File: src/rtl/delay_calib_ctrl.sv
// Calibration controller for a tap-selectable bundled-data delay line: steps the tap upward until the
// measured req->ack delay reaches target. Optional build macro CALIB_AVG_EN averages 4 measurements per tap.
module delay_calib_ctrl #(
    parameter int TAP_W       = 4,
    parameter int CNT_W       = 8,
    parameter int TIMEOUT     = 200,
    parameter int SYNC_STAGES = 2
) (
    input  logic             clk,
    input  logic             rst,
    input  logic             start,
    input  logic [CNT_W-1:0] target_cycles,
    output logic             dly_req,
    input  logic             dly_ack,
    output logic [TAP_W-1:0] dly_tap,
    output logic             busy,
    output logic             done,
    output logic             sat,
    output logic             timeout_err,
    output logic [CNT_W-1:0] meas_cycles
);

    typedef enum logic [2:0] {
        IDLE, SETTLE, FIRE, WAIT_RISE, WAIT_FALL, EVAL, FINISH
    } state_t;

    localparam logic [CNT_W-1:0] TIMEOUT_C = CNT_W'(TIMEOUT);
    localparam logic [TAP_W-1:0] TAP_MAX   = {TAP_W{1'b1}};
    localparam logic [CNT_W-1:0] CNT_MAX   = {CNT_W{1'b1}};

    state_t                 state_q, state_d;
    logic                   req_q, req_d;
    logic [TAP_W-1:0]       tap_q, tap_d;
    logic                   busy_q, busy_d;
    logic                   sat_q, sat_d;
    logic                   to_q, to_d;
    logic [CNT_W-1:0]       meas_q, meas_d;
    logic [CNT_W-1:0]       cnt_q, cnt_d;
    logic [CNT_W-1:0]       target_q, target_d;
    logic [CNT_W-1:0]       cnt_inc;
    logic [SYNC_STAGES-1:0] sync_q;
    logic                   ack_s;
`ifdef CALIB_AVG_EN
    logic [1:0]             rep_q, rep_d;
    logic [CNT_W+1:0]       sum_q, sum_d, sum_next;
`endif

    assign ack_s   = sync_q[SYNC_STAGES-1];
    assign cnt_inc = (cnt_q == CNT_MAX) ? cnt_q : cnt_q + 1'b1;

    always_comb begin
        // NOTE: every next-state variable gets its hold value first so no path can infer a latch.
        state_d  = state_q;
        req_d    = req_q;
        tap_d    = tap_q;
        busy_d   = busy_q;
        sat_d    = sat_q;
        to_d     = to_q;
        meas_d   = meas_q;
        cnt_d    = cnt_q;
        target_d = target_q;
`ifdef CALIB_AVG_EN
        rep_d    = rep_q;
        sum_d    = sum_q;
        sum_next = sum_q + {2'b00, cnt_inc};
`endif
        unique case (state_q)
            IDLE: begin
                if (start) begin
                    target_d = target_cycles;
                    sat_d    = 1'b0;
                    to_d     = 1'b0;
                    tap_d    = '0;
                    busy_d   = 1'b1;
                    cnt_d    = '0;
`ifdef CALIB_AVG_EN
                    rep_d    = '0;
                    sum_d    = '0;
`endif
                    state_d  = SETTLE;
                end
            end
            SETTLE: begin
                if (cnt_q == CNT_W'(1)) state_d = FIRE;
                else                    cnt_d   = cnt_inc;
            end
            FIRE: begin
                req_d   = 1'b1;
                cnt_d   = '0;
                state_d = WAIT_RISE;
            end
            WAIT_RISE: begin
                if (ack_s) begin
                    // The sampling edge itself is counted, hence cnt+1.
`ifdef CALIB_AVG_EN
                    sum_d = sum_next;
                    if (rep_q == 2'd3) meas_d = sum_next[CNT_W+1:2];
`else
                    meas_d = cnt_inc;
`endif
                    req_d   = 1'b0;
                    cnt_d   = '0;
                    state_d = WAIT_FALL;
                end else if (cnt_q == TIMEOUT_C) begin
                    to_d    = 1'b1;
                    req_d   = 1'b0;
                    state_d = FINISH;
                end else begin
                    cnt_d = cnt_inc;
                end
            end
            WAIT_FALL: begin
                if (!ack_s) begin
`ifdef CALIB_AVG_EN
                    if (rep_q == 2'd3) begin
                        state_d = EVAL;
                    end else begin
                        rep_d   = rep_q + 1'b1;
                        state_d = FIRE;
                    end
`else
                    state_d = EVAL;
`endif
                end else if (cnt_q == TIMEOUT_C) begin
                    to_d    = 1'b1;
                    state_d = FINISH;
                end else begin
                    cnt_d = cnt_inc;
                end
            end
            EVAL: begin
                if (meas_q >= target_q) begin
                    state_d = FINISH;
                end else if (tap_q == TAP_MAX) begin
                    sat_d   = 1'b1;
                    state_d = FINISH;
                end else begin
                    // Safe to move the tap: req is low and ack has already returned low.
                    tap_d   = tap_q + 1'b1;
                    cnt_d   = '0;
`ifdef CALIB_AVG_EN
                    rep_d   = '0;
                    sum_d   = '0;
`endif
                    state_d = SETTLE;
                end
            end
            FINISH: begin
                busy_d  = 1'b0;
                state_d = IDLE;
            end
            default: state_d = IDLE;
        endcase
    end

    always_ff @(posedge clk) begin
        // NOTE: sequential state uses non-blocking assignments so all flops update from pre-edge values.
        if (rst) begin
            state_q  <= IDLE;
            req_q    <= 1'b0;
            tap_q    <= '0;
            busy_q   <= 1'b0;
            sat_q    <= 1'b0;
            to_q     <= 1'b0;
            meas_q   <= '0;
            cnt_q    <= '0;
            target_q <= '0;
            sync_q   <= '0;
`ifdef CALIB_AVG_EN
            rep_q    <= '0;
            sum_q    <= '0;
`endif
        end else begin
            state_q  <= state_d;
            req_q    <= req_d;
            tap_q    <= tap_d;
            busy_q   <= busy_d;
            sat_q    <= sat_d;
            to_q     <= to_d;
            meas_q   <= meas_d;
            cnt_q    <= cnt_d;
            target_q <= target_d;
            sync_q   <= {sync_q[SYNC_STAGES-2:0], dly_ack};
`ifdef CALIB_AVG_EN
            rep_q    <= rep_d;
            sum_q    <= sum_d;
`endif
        end
    end

    assign dly_req     = req_q;
    assign dly_tap     = tap_q;
    assign busy        = busy_q;
    assign done        = (state_q == FINISH);
    assign sat         = sat_q;
    assign timeout_err = to_q;
    assign meas_cycles = meas_q;

endmodule

File: config.mk
export PLATFORM = asap7
export DESIGN_NAME = delay_calib_ctrl
export DESIGN_NICKNAME = d
export VERILOG_FILES = /design/src/rtl/delay_calib_ctrl.sv
export SDC_FILE = /design/constraint.sdc
export NUM_CORES = 1
export LEC_CHECK = 0
export BUFFER_PORTS_ARGS = -buffer_cell BUFx2_ASAP7_75t_R
export CAP_MARGIN = 30
export CORE_MARGIN = 1.2
export CORE_UTILIZATION = 40
export CORNER = BC
export CTS_CLUSTER_DIAMETER = 15
export DETAILED_ROUTE_END_ITERATION = 16
export PLACE_DENSITY = 0.62
export REMOVE_ABC_BUFFERS = 1
export SLEW_MARGIN = 20
export SYNTH_ARGS = -nofsm -noshare
export SYNTH_HDL_FRONTEND = slang
export SYNTH_SLANG_ARGS = --single-unit
File: constraint.sdc
# times in ps, capacitances in fF
create_clock -name clk -period 260 [get_ports clk]
set_clock_uncertainty 10 [all_clocks]
set_input_delay 52 -clock clk [delete_from_list [all_inputs] [get_ports clk]]
set_output_delay 52 -clock clk [all_outputs]
set_load 2 [all_outputs]
; ---- Word level (Yosys, flattened, before mapping)
; Index checks and enable logic that the tools add are counted.
[op_classes]
n_eq_ne = 19
magnitude_cmp = 1
reduce_logical = 15
muxes = 34
addsub = 2
[op_table]
columns = cell, n
row1 = 2-to-1 mux 8 bit, 8
row2 = one-hot mux 8 bit (6 select lines), 1
row3 = 2-to-1 mux 3 bit, 7
row4 = one-hot mux 3 bit (6 select lines), 1
row5 = "== test 8 bit, second input constant", 2
row6 = "!= test 2 bit, second input constant", 8
row7 = 2-to-1 mux 4 bit, 3
row8 = AND reduction 4 bit, 3
row9 = AND reduction 2 bit, 5
row10 = "== test 3 bit, second input constant", 3
row11 = 2-to-1 mux 1 bit, 9
row12 = "adder 8 x 1 -> 8 bit, second input constant", 1
row13 = "== test 8 x 1 -> 1 bit, second input constant", 1
row14 = >= comparator 8 bit, 1
row15 = one-hot mux 4 bit (2 select lines), 1
row16 = "== test 3 x 2 -> 1 bit, second input constant", 2
row17 = one-hot mux 1 bit (2 select lines), 3
row18 = AND reduction 6 bit, 1
row19 = nonzero test 2 bit, 3
row20 = nonzero test 6 bit, 1
row21 = "adder 4 x 1 -> 4 bit, second input constant", 1
row22 = "== test 4 bit, second input constant", 1
row23 = "== test 3 x 1 -> 1 bit, second input constant", 1
row24 = zero test 3 bit, 1
row25 = 3 further kinds, 3
[word_totals]
out_inout_bits = 17
regBits = 37
elab_cells = 81

; ---- Longest topological paths before layout
; Gate-level depths: netlist of the first run.
[depth]
depth_word = 5
ltp_mapped = 10
ltp_nobuf = 7

; ---- Least setup slack after synthesis of the first run
; No wires, ideal clock.
[synth_timing]
path_kind = flip-flop to flip-flop
from = register cnt_q[1]
to = register meas_q[1], in the netlist meas_cycles[1]
slack_ps = 18.8
arrival_time_ps = 218.0
required_ps = 236.9
synth_period_minus_slack_ps = 241.2
stages_incl_launch_ff = 10
setup_time_ps = 13.1
cell_sequence = DFFHQNx1 OR3x2 OR2x6 OR3x1 BUFx6f OR3x1 BUFx6f AND3x1 AO21x1 AOI211x1
[synth_via]
elab_chain_cells = 2
word_cells_on_any_way = 3
cone_classes = 1 x add/sub / 1 x eq/ne / 1 x mux
[synth_lines]
columns = element, line
row1 = from (decl), 38  ; logic [CNT_W-1:0] cnt_q, cnt_d;
row2 = from (signal assigned), 181  ; cnt_q <= cnt_d;
row3 = adder 8 x 1 -> 8 bit / == test 8 bit (equally long branches), 49  ; assign cnt_inc = (cnt_q == CNT_MAX) ? cnt_q : cnt_q + 1'b1;
row4 = 2-to-1 mux 8 bit *, 49
row5 = to (signal assigned), 180  ; meas_q <= meas_d;
row6 = to (decl), 37  ; logic [CNT_W-1:0] meas_q, meas_d;
; Every way passes the cells marked *; elsewhere a longest branch is shown, timed or not.
; A chain may end at the register's enable or synchronous reset.

; ---- Final worst setup path of the first run
[layout_timing]
from = register state_q[2]
to = register cnt_q[2]
[layout_via]
elab_chain_cells = 3
word_cells_on_any_way = 14
cone_classes = 10 x eq/ne / 1 x mux / 3 x reduce/logical
[layout_lines]
columns = element, line
row1 = from (decl), 31  ; state_t state_q, state_d;
row2 = from (signal assigned), 174  ; state_q <= state_d;
row3 = "== test 3 bit, or another cell as far along", 67  ; unique case (state_q)
row4 = nonzero test 6 bit (no line) / != test 2 bit (equally long branches), -
row5 = AND reduction 6 bit (no line), -
; Parallel ways exist; a longest one is shown, timed or not.

==> reports/results.ini, run 1 <==
[run_status]
status = finished, final reports clean

[timing]
finalHoldViolCount = 0
period_share_pct = 91.2
hold_ws_ps = 10.1
rsz0062_at_grt = false
maxSlewViolCount = 0
final-setup-viol-count = 0
worst_pin_slew_ps = 124
fin_ws_ps = 22.9
slew-limit-headroom_pct = 61.2
setup_tns_ps = 0
min_period_ps = 237
max_freq_ghz = 4.22

[detailed_routing]
firstDrtPassIters = 4
post-route-drc-count = 0
first_iter_violations = 70
drt-total-wl_um = 610
wl_per_cell_um = 1.75
vias_per_cell = 6.51
vias = 2264
ant_nets = 0

[placement]
gp_congestion = 0.529
place_ws_ps = 27.7
placement.io_buffers = 28
dpl.hpwl_um = 462
dpl_cell_area_um2 = 34.7

[cts]
cts_hold_buf = 0
root_buffer = BUFx2
ctsResizeCount = 0
clock-sinks = 37
clock_latency_ps = 40
h-tree-depth = 2
cts_buffer_depth = 2
cts_tree = done
clk_pin_slew_ps = 29
cts_buffers = 5
cts_setup_buffers = 0

[worst_setup_path]
worstPathMaxFanout = 11
cp-end-kind = register
r2r_end = cnt_q[2]
slowest_stage = DFFHQNx1
r2r_start = state_q[2]
required_ps = 278
crit_top_cell = OA21x2
cp-startpoint = state_q[2]
start_kind = register
path_cells = NAND2x1, OA21x2, AO221x1, OR4x1, OA21x2, OR3x1, AOI221x1
critPathMaxStageDelay_ps = 67
crit_path_end = cnt_q[2]
worstPathArrival_ps = 255
reg2reg_slack_ps = 23
path_class = register to register
rr_worst_depth = 7

[final_layout]
finalNetCount = 295
areaGrowthSynthToFinish_pct = 14.7
final_util_pct = 47.2
antenna_cells = 0
fill_cells = 385
seq_area_um2 = 10.8
multiInputGateArea_um2 = 17.4
drive_gt1_share_pct = 38.7
final_area_um2 = 35.7

[worst_hold_path]
hold_class = input pin to register
min_from = dly_ack

[global_route]
overflow = 0
grt_pass1_wl_um = 981
grt_max_degree = 29
grt_use_total_pct = 6.05
grt_pass1_vias = 2131

[logic_synthesis]
synth_top_area_share_pct = 34.7
synth_cell_type_count = 35
syn_avg_cell_area_um2 = 0.124
synth-seq-area-share_pct = 34.7
syn-instance-count = 251
ys_top_cells_by_area = DFFHQNx1 35%, OA211x2 7.9%, INVx1 5.1%
synth_top_cell_by_area = DFFHQNx1
yosysWarnings = 1
ys_ff_latch = 37
syn-cell-area_um2 = 31.1

[job]
drv_cap = 0

[power_and_ir_drop]
p_switching_mw = 0.294
power_frac_clock_pct = 20.7
p_comb_share_pct = 41.6
internal-power_mw = 0.507
ir_drop_uv = 5950
swShare_pct = 36.7
power_frac_seq_pct = 37.7
leakagePower_nw = 23.3
power.density_mw_per_mm2 = 22500

[floorplanning]
coreArea_um2 = 75.6
rows = 32
die_width_um = 11.2
die_height_um = 11.2
dieArea_um2 = 126
ios = 29
start_util_pct = 41.2

==> kinds of logic (layout without fill, tap and decap cells) <==
logic type | after synthesis | after routing | share of synthesized area [%]
AOI/OAI and AO/OA | 79 | 79 | 30.3
and+or+nand+nor | 80 | 80 | 23.6
DFF | 37 | 37 | 34.7
xor gates and xnor gates | 3 | 3 | 1.55
buffers and inverters | 51 | 84 | 9.47
adders and majority gates | 1 | 1 | 0.422
==> per-stage QoR <==
stage                     instances  power, mW
after detailed placement        340      0.642
after CTS                       348      0.803
after global placement          340      0.642
after floorplan                 236      0.584
after global routing            348      0.827
final                           348      0.801
==> sequential cells by signal (all words and copies together), names as in the netlist <==
register	flops
state_q	3
sync_q	2
timeout_err	1
dly_req	1
busy	1
meas_cycles	8
target_q	8
cnt_q	8
sat	1
dly_tap	4
==> worst min path at each step <==
| stage | slack (ps) | cells past startpoint | to |
|---|---|---|---|
| after floorplan | 22 | 1 | sync_q[1] |
| after global placement | 23 | 1 | sync_q[1] |
| after detailed placement | 24 | 1 | sync_q[1] |
| after CTS | 10 | 2 | sync_q[0] |
| after global routing | 9 | 2 | sync_q[0] |
| final | 10 | 2 | sync_q[0] |
==> cell type report <==
| cell class | instances | share of cell area (%) |
|---|---|---|
| inverters | 36 | 4.41 |
| repair buffers | 40 | 8.66 |
| clock buffers | 6 | 2.25 |
| multi-input cells | 163 | 48.7 |
| flip-flops and latches | 37 | 30.2 |
| well taps | 64 | 5.23 |
| clock inverters | 2 | 0.490 |
==> metal layers <==
metal | routed length (µm) | vias to the layer above | global-route usage, %
M1 | - | 944 | -
M2 | 260 | 1199 | 13.7
M3 | 291 | 99 | 12.3
M4 | 44 | 22 | 1.86
M5 | 13 | 0 | 1.33
M6 | 0 | 0 | 0
M7 | 0 | - | 0
==> layout by cell type, fill, tap and decap left out, types with 2 or more instances in the layout <==
cell type	Yosys	final
AND3x1	8	8
DFFHQNx1	37	37
AND2x2	13	13
AO32x1	7	7
OR3x1	12	12
NAND2x1	18	18
OAI21x1	5	5
OR4x1	3	3
AO21x1	11	11
AOI21x1	7	7
INVx1	36	36
BUFx2	10	33
XNOR2x2	3	3
AO221x1	3	3
OA211x2	21	21
BUFx3	1	12
AND4x1	4	4
OA21x2	14	14
OAI22x1	2	2
AOI211x1	3	3
AOI221x1	3	3
OR2x2	4	4
NOR2x1	12	12
==> cell usage after synthesis <==
| cell | n |
|---|---|
| AND2x2 | 13 |
| AND3x1 | 8 |
| AND4x1 | 4 |
| AND5x1 | 1 |
| AO21x1 | 11 |
| AO221x1 | 3 |
| AO22x1 | 1 |
| AO31x2 | 1 |
| AO32x1 | 7 |
| AOI211x1 | 3 |
| AOI21x1 | 7 |
| AOI221x1 | 3 |
| BUFx2 | 10 |
| BUFx3 | 1 |
| BUFx4f | 1 |
| BUFx6f | 3 |
| DFFHQNx1 | 37 |
| INVx1 | 36 |
| MAJx2 | 1 |
| NAND2x1 | 18 |
| NOR2x1 | 12 |
| OA211x2 | 21 |
| OA21x2 | 14 |
| OA22x2 | 1 |
| OAI21x1 | 5 |
| OAI22x1 | 2 |
| OR2x2 | 4 |
| OR2x6 | 1 |
| OR3x1 | 12 |
| OR3x2 | 1 |
| OR3x4 | 1 |
| OR4x1 | 3 |
| OR4x2 | 1 |
| OR5x1 | 1 |
| XNOR2x2 | 3 |
==> power groups by stage <==
stage	sequential (mW)	combinational, mW	clock, mW
3_3_place_gp	0.310	0.331	0
5_1_grt	0.305	0.349	0.172
3_5_place_dp	0.310	0.332	0
4_1_cts	0.302	0.333	0.168
2_1_floorplan	0.310	0.274	0
6_report	0.302	0.333	0.166
==> critical path, delay by kind of cell, from the launching register on <==
family | cells | cell delay [ps]
DFF | 1 | 67
and+or+nand+nor | 3 | 64
AOI/OAI and AO/OA | 4 | 80
Power figures use the tool's default switching activity.
==> run 2: changes to the inputs <==
--- a/config.mk
+++ b/config.mk
@@ -13,7 +13,6 @@
 export CTS_CLUSTER_DIAMETER = 15
 export DETAILED_ROUTE_END_ITERATION = 16
 export PLACE_DENSITY = 0.62
-export REMOVE_ABC_BUFFERS = 1
 export SLEW_MARGIN = 20
 export SYNTH_ARGS = -nofsm -noshare
 export SYNTH_HDL_FRONTEND = slang
==> run 2 against run 1 <==
Against the previous run:
- first-iteration DRC count is 29% lower
- via count grew 1.9%
- clock-buffer cell count is the same
- critical path depth is the same
- combinational power is essentially flat
- die area unchanged
- setup slack gained 1.1 ps
- final cell count fell by 0.29%
==> reports/results.ini, run 2 (synthesis gave the netlist of run 1 again) <==
[run_status]
status = finished, final reports clean  ; unchanged

[final_layout]
areaGrowthSynthToFinish_pct = 13.6  ; was 14.7%
antenna_cells = 0  ; unchanged
final_cell_mix = 37 x DFFHQNx1, 36 x INVx1, 33 x BUFx2  ; unchanged
finalNetCount = 294  ; was 295
final_common_cell = DFFHQNx1  ; unchanged
drive_gt1_share_pct = 38.5  ; was 38.7%

[cts]
clock_latency_ps = 39  ; was 40 ps
cts_hold_buf = 0  ; unchanged
cts_tree = done  ; unchanged
h-tree-depth = 2  ; unchanged
ctsResizeCount = 0  ; unchanged
cts_buffers = 5  ; unchanged
clock-sinks = 37  ; unchanged
cts_setup_buffers = 0  ; unchanged
root_buffer = BUFx2  ; unchanged
clk_pin_slew_ps = 27  ; was 29 ps
cts_buffer_depth = 2  ; unchanged

[global_route]
grt_use_total_pct = 6.02  ; was 6.05%
grt_pass1_wl_um = 985  ; was 981 µm
grt_max_degree = 19  ; was 29
overflow = 0  ; unchanged
grt_pass1_vias = 2104  ; was 2,131

[worst_setup_path]
worstPathArrival_ps = 253  ; was 255 ps
critPathMaxStageDelay_ps = 48  ; was 67 ps
required_ps = 277  ; was 278 ps
path_cells = OR3x2, OR2x6, OR3x1, OR3x1, AND3x1, OR2x2, AOI211x1  ; was NAND2x1, OA21x2, AO221x1, OR4x1, OA21x2, OR3x1, AOI221x1
worstPathMaxFanout = 5  ; was 11
slowest_stage = DFFHQNx1  ; unchanged
path_class = register to register  ; unchanged
crit_top_cell = OR3x1  ; was OA21x2
cp-end-kind = register  ; unchanged
rr_worst_depth = 7  ; unchanged
start_kind = register  ; unchanged

[placement]
dpl.hpwl_um = 469  ; was 462 µm
placement.io_buffers = 28  ; unchanged
gp_congestion = 0.541  ; was 0.529

[power_and_ir_drop]
fin_total_pwr_mw = 0.770  ; was 0.801 mW
leakagePower_nw = 22.9  ; was 23.3 nW
power.density_mw_per_mm2 = 21800  ; was 22,500 mW/mm²
ir_drop_uv = 3680  ; was 5950 µV

[timing]
final-setup-viol-count = 0  ; unchanged
period_share_pct = 90.8  ; was 91.2%
max_freq_ghz = 4.24  ; was 4.22 GHz
slew-limit-headroom_pct = 79.6  ; was 61.2%
worst_pin_slew_ps = 65.4  ; was 124 ps
setup_tns_ps = 0  ; unchanged
rsz0062_at_grt = false  ; unchanged
min_period_ps = 236  ; was 237 ps
finalHoldViolCount = 0  ; unchanged
hold_ws_ps = 11.5  ; was 10.1 ps
maxSlewViolCount = 0  ; unchanged

[detailed_routing]
wl_per_cell_um = 1.73  ; was 1.75 µm
vias = 2308  ; was 2,264
firstDrtPassIters = 3  ; was 4
wl_m4_um = 53  ; was 44 µm
wirelength_m2_um = 249  ; was 260 µm
vias_per_cell = 6.65  ; was 6.51
drt-total-wl_um = 602  ; was 610 µm
ant_nets = 0  ; unchanged
post-route-drc-count = 0  ; unchanged
routed-wl-m3_um = 285  ; was 291 µm
first_iter_violations = 50  ; was 70

[floorplanning]
ios = 29  ; unchanged
die_width_um = 11.2  ; unchanged
die_height_um = 11.2  ; unchanged
coreArea_um2 = 75.6  ; unchanged
start_util_pct = 41.2  ; unchanged
dieArea_um2 = 126  ; unchanged
rows = 32  ; unchanged

[job]
drv_cap = 0  ; unchanged

[logic_synthesis]
synth.net_count = 263

[worst_hold_path]
hold_class = input pin to register  ; unchanged
holdPathStages = 2  ; unchanged

run 2: changes by cell type in the layout (fill, tap and decap cells not counted):
cell | before | now
INVx3 | 1 | 2
BUFx12 | 0 | 1
INVx5 | 1 | 0
BUFx3 | 12 | 11
BUFx24 | 1 | 0
run 2: final timing paths:
check / start / endpoint / slack, ps
hold / removal: dly_ack / sync_q[0] / 11
hold reg to reg: sync_q[0] / sync_q[1] / 24
setup / recovery: cnt_q[2] / cnt_q[1] / 24
setup reg to reg: cnt_q[2] / cnt_q[1] / 24
run 2: worst max-delay path, delay by kind of cell (launching register included):
kind,cells,cell delay (ps)
flops,1,48
compound gates,1,10
simple gates,6,155
run 2: final cells by class:
type	count	area [µm²]
fill	419	40.2
clock buffer	6	0.598
multi-input combinational	163	17.4
sequential	37	10.8
tap	64	1.87
timing repair buffer	39	3.00
clock inverter	2	0.146
inverter	36	1.57
run 2: metrics by stage:
stage | setup slack, ps | util, % | cell area, µm² | std cells
CTS | 24.1 | 46.8 | 35.4 | 347
finish | 24.0 | 46.8 | 35.4 | 347
detailed placement | 23.3 | 45.8 | 34.6 | 339
floorplan | 18.8 | - | 31.1 | 251
global placement | 25.0 | 45.8 | 34.6 | 339
global route | 17.6 | 46.8 | 35.4 | 347
run 2: report_power, final:
part,switching [mW],total [mW],internal [mW]
Sequential,0.0376,0.302,0.265
Clock,0.0789,0.135,0.0565
Combinational,0.173,0.332,0.159
run 2: layer usage:
layer  GRT usage [%]  vias to the layer above  share of wire [%]
M1                 -                      942                  -
M2              13.8                     1236                 41
M3              12.0                      112                 47
M4              2.02                       18                8.8
M5              1.36                        0                2.2
M6                 0                        0                  0
M7                 0                        -                  0
==> run 3: changes to the inputs <==
--- a/config.mk
+++ b/config.mk
@@ -8,12 +8,13 @@
 export BUFFER_PORTS_ARGS = -buffer_cell BUFx2_ASAP7_75t_R
 export CAP_MARGIN = 30
 export CORE_MARGIN = 1.2
-export CORE_UTILIZATION = 40
+export CORE_UTILIZATION = 58
 export CORNER = BC
 export CTS_CLUSTER_DIAMETER = 15
 export DETAILED_ROUTE_END_ITERATION = 16
-export PLACE_DENSITY = 0.62
+export PLACE_DENSITY = 0.83
 export SLEW_MARGIN = 20
 export SYNTH_ARGS = -nofsm -noshare
 export SYNTH_HDL_FRONTEND = slang
 export SYNTH_SLANG_ARGS = --single-unit
+export TNS_END_PERCENT = 10
==> run 3 against run 2 <==
Against the previous run:
- worst hold slack barely moved
- routed wire length fell by 3.8%
- core utilization rose by 22 points
- first-iteration DRC count rose by 54%
- clock-buffer cell count did not move
- setup slack got worse by 3.1 ps
- final area fell by 0.74%
- critical endpoint is now cnt_q[2]
- largest power group unchanged
- highest routed layer unchanged
==> reports/results.ini, run 3 (synthesis gave the netlist of run 1 again) <==
[run_status]
status = finished, final reports clean  ; unchanged

[cts]
cts_buffers = 5  ; unchanged
ctsResizeCount = 0  ; unchanged
cts_tree = done  ; unchanged
h-tree-depth = 2  ; unchanged
cts_buffer_depth = 2  ; unchanged
clock_latency_ps = 39  ; about the same
root_buffer = BUFx2  ; unchanged
clk_pin_slew_ps = 26  ; was 27 ps
cts_hold_buf = 0  ; unchanged
clock-sinks = 37  ; unchanged
cts_setup_buffers = 0  ; unchanged

[final_layout]
areaGrowthSynthToFinish_pct = 12.8  ; was 13.6%
final_common_cell = DFFHQNx1  ; unchanged
drive_gt1_share_pct = 38.7  ; was 38.5%
antenna_cells = 0  ; unchanged
finalNetCount = 295  ; was 294
fin_cells = 336  ; was 347
final_cell_mix = 37 x DFFHQNx1, 36 x INVx1, 33 x BUFx2  ; unchanged
fill_cells = 272  ; was 419

[floorplanning]
ios = 29  ; unchanged
dieArea_um2 = 94.6  ; was 126 µm²
start_util_pct = 61.3  ; was 41.2%
coreArea_um2 = 50.8  ; was 75.6 µm²
die_height_um = 9.72  ; was 11.2 µm
rows = 26  ; was 32
die_width_um = 9.72  ; was 11.2 µm

[worst_setup_path]
path_class = register to register  ; unchanged
start_kind = register  ; unchanged
required_ps = 279  ; was 277 ps
worstPathMaxFanout = 6  ; was 5
cp-end-kind = register  ; unchanged
cp_num_buf_inv = 1  ; was 0
critPathMaxStageDelay_ps = 47  ; was 48 ps
path_delay_family = simple AND/OR/NAND/NOR gates  ; unchanged
path_cells = OR3x2, OR2x6, OR3x1, OR3x1, BUFx3, AO21x1, AOI221x1  ; was OR3x2, OR2x6, OR3x1, OR3x1, AND3x1, OR2x2, AOI211x1
slowest_stage = DFFHQNx1  ; unchanged
worstPathArrival_ps = 258  ; was 253 ps
crit_top_cell = OR3x1  ; unchanged

[global_route]
grt_pass1_wl_um = 937  ; was 985 µm
overflow = 0  ; unchanged
grt_use_total_pct = 7.46  ; was 6.02%
grt_pass1_vias = 2046  ; was 2,104
grt_max_degree = 17  ; was 19

[timing]
max_freq_ghz = 4.18  ; was 4.24 GHz
slew-limit-headroom_pct = 75.5  ; was 79.6%
rsz0062_at_grt = false  ; unchanged
period_share_pct = 92.0  ; was 90.8%
final-setup-viol-count = 0  ; unchanged
maxSlewViolCount = 0  ; unchanged
min_period_ps = 239  ; was 236 ps
finalHoldViolCount = 0  ; unchanged
setup_tns_ps = 0  ; unchanged
worst_pin_slew_ps = 78.2  ; was 65.4 ps
fin_ws_ps = 20.9  ; was 24.0 ps
hold_ws_ps = 11.5  ; about the same

[power_and_ir_drop]
leakagePower_nw = 23.0  ; was 22.9 nW
ir_drop_uv = 4240  ; was 3680 µV
power.density_mw_per_mm2 = 21900  ; was 21,800 mW/mm²

[placement]
gp_congestion = 0.559  ; was 0.541
dp.cells = 328  ; was 339
place_ws_ps = 23.4  ; was 23.3 ps
placement.io_buffers = 28  ; unchanged
dpl.hpwl_um = 449  ; was 469 µm

[logic_synthesis]
synth.net_count = 263  ; unchanged

[detailed_routing]
first_iter_violations = 77  ; was 50
drt-total-wl_um = 579  ; was 602 µm
vias_per_cell = 6.92  ; was 6.65
wl_per_cell_um = 1.72  ; was 1.73 µm
post-route-drc-count = 0  ; unchanged
ant_nets = 0  ; unchanged
firstDrtPassIters = 4  ; was 3
vias = 2325  ; was 2,308

[job]
drv_cap = 0  ; unchanged

[worst_hold_path]
hold_class = input pin to register  ; unchanged

## run 3: cell count changes in the layout (fill, tap and decap cells not counted), sizes merged
cell and delta:
BUF +1
## run 3: path summary, 6_finish.rpt
kind	slack (ps)	cells past startpoint	from	end
worst max-delay path	21	7	cnt_q[2]	cnt_q[2]
worst min-delay path	11	2	dly_ack	sync_q[0]
worst min register to register	24	1	sync_q[0]	sync_q[1]
worst max register to register	21	7	cnt_q[2]	cnt_q[2]
## run 3: final cells by class
type	instances	area, µm²	share of cell area, %
sequential	37	10.8	30.7
inverter	36	1.57	4.49
timing repair buffer	40	3.09	8.81
tap	52	1.52	4.32
clock buffer	6	0.598	1.70
clock inverter	2	0.146	0.415
multi-input combinational	163	17.4	49.5
## run 3: power breakdown
group | total (mW) | switching, mW | internal (mW)
combinational | 0.334 | 0.174 | 0.159
clock | 0.134 | 0.0779 | 0.0564
sequential | 0.302 | 0.0372 | 0.265
## run 3: through the flow
step	area [µm²]	total power [mW]	utilization [%]
global placement	34.4	0.638	67.6
CTS	35.1	0.768	69.1
global route	35.1	0.794	69.1
finish	35.1	0.770	69.1
floorplan	31.1	0.609	-
detailed placement	34.4	0.641	67.6
## run 3: worst register-to-register path: stages (launching register included)
cell,delay [ps]
DFFHQNx1,47
OR3x2,33
OR2x6,22
OR3x1,30
OR3x1,36
BUFx3,22
AO21x1,16
AOI221x1,13
## run 3: metal layers
layer	routed length, µm	GRT usage [%]
M7	0	0
M6	0	0
M5	16	2.31
M4	59	2.22
M3	286	14.9
M2	217	16.6
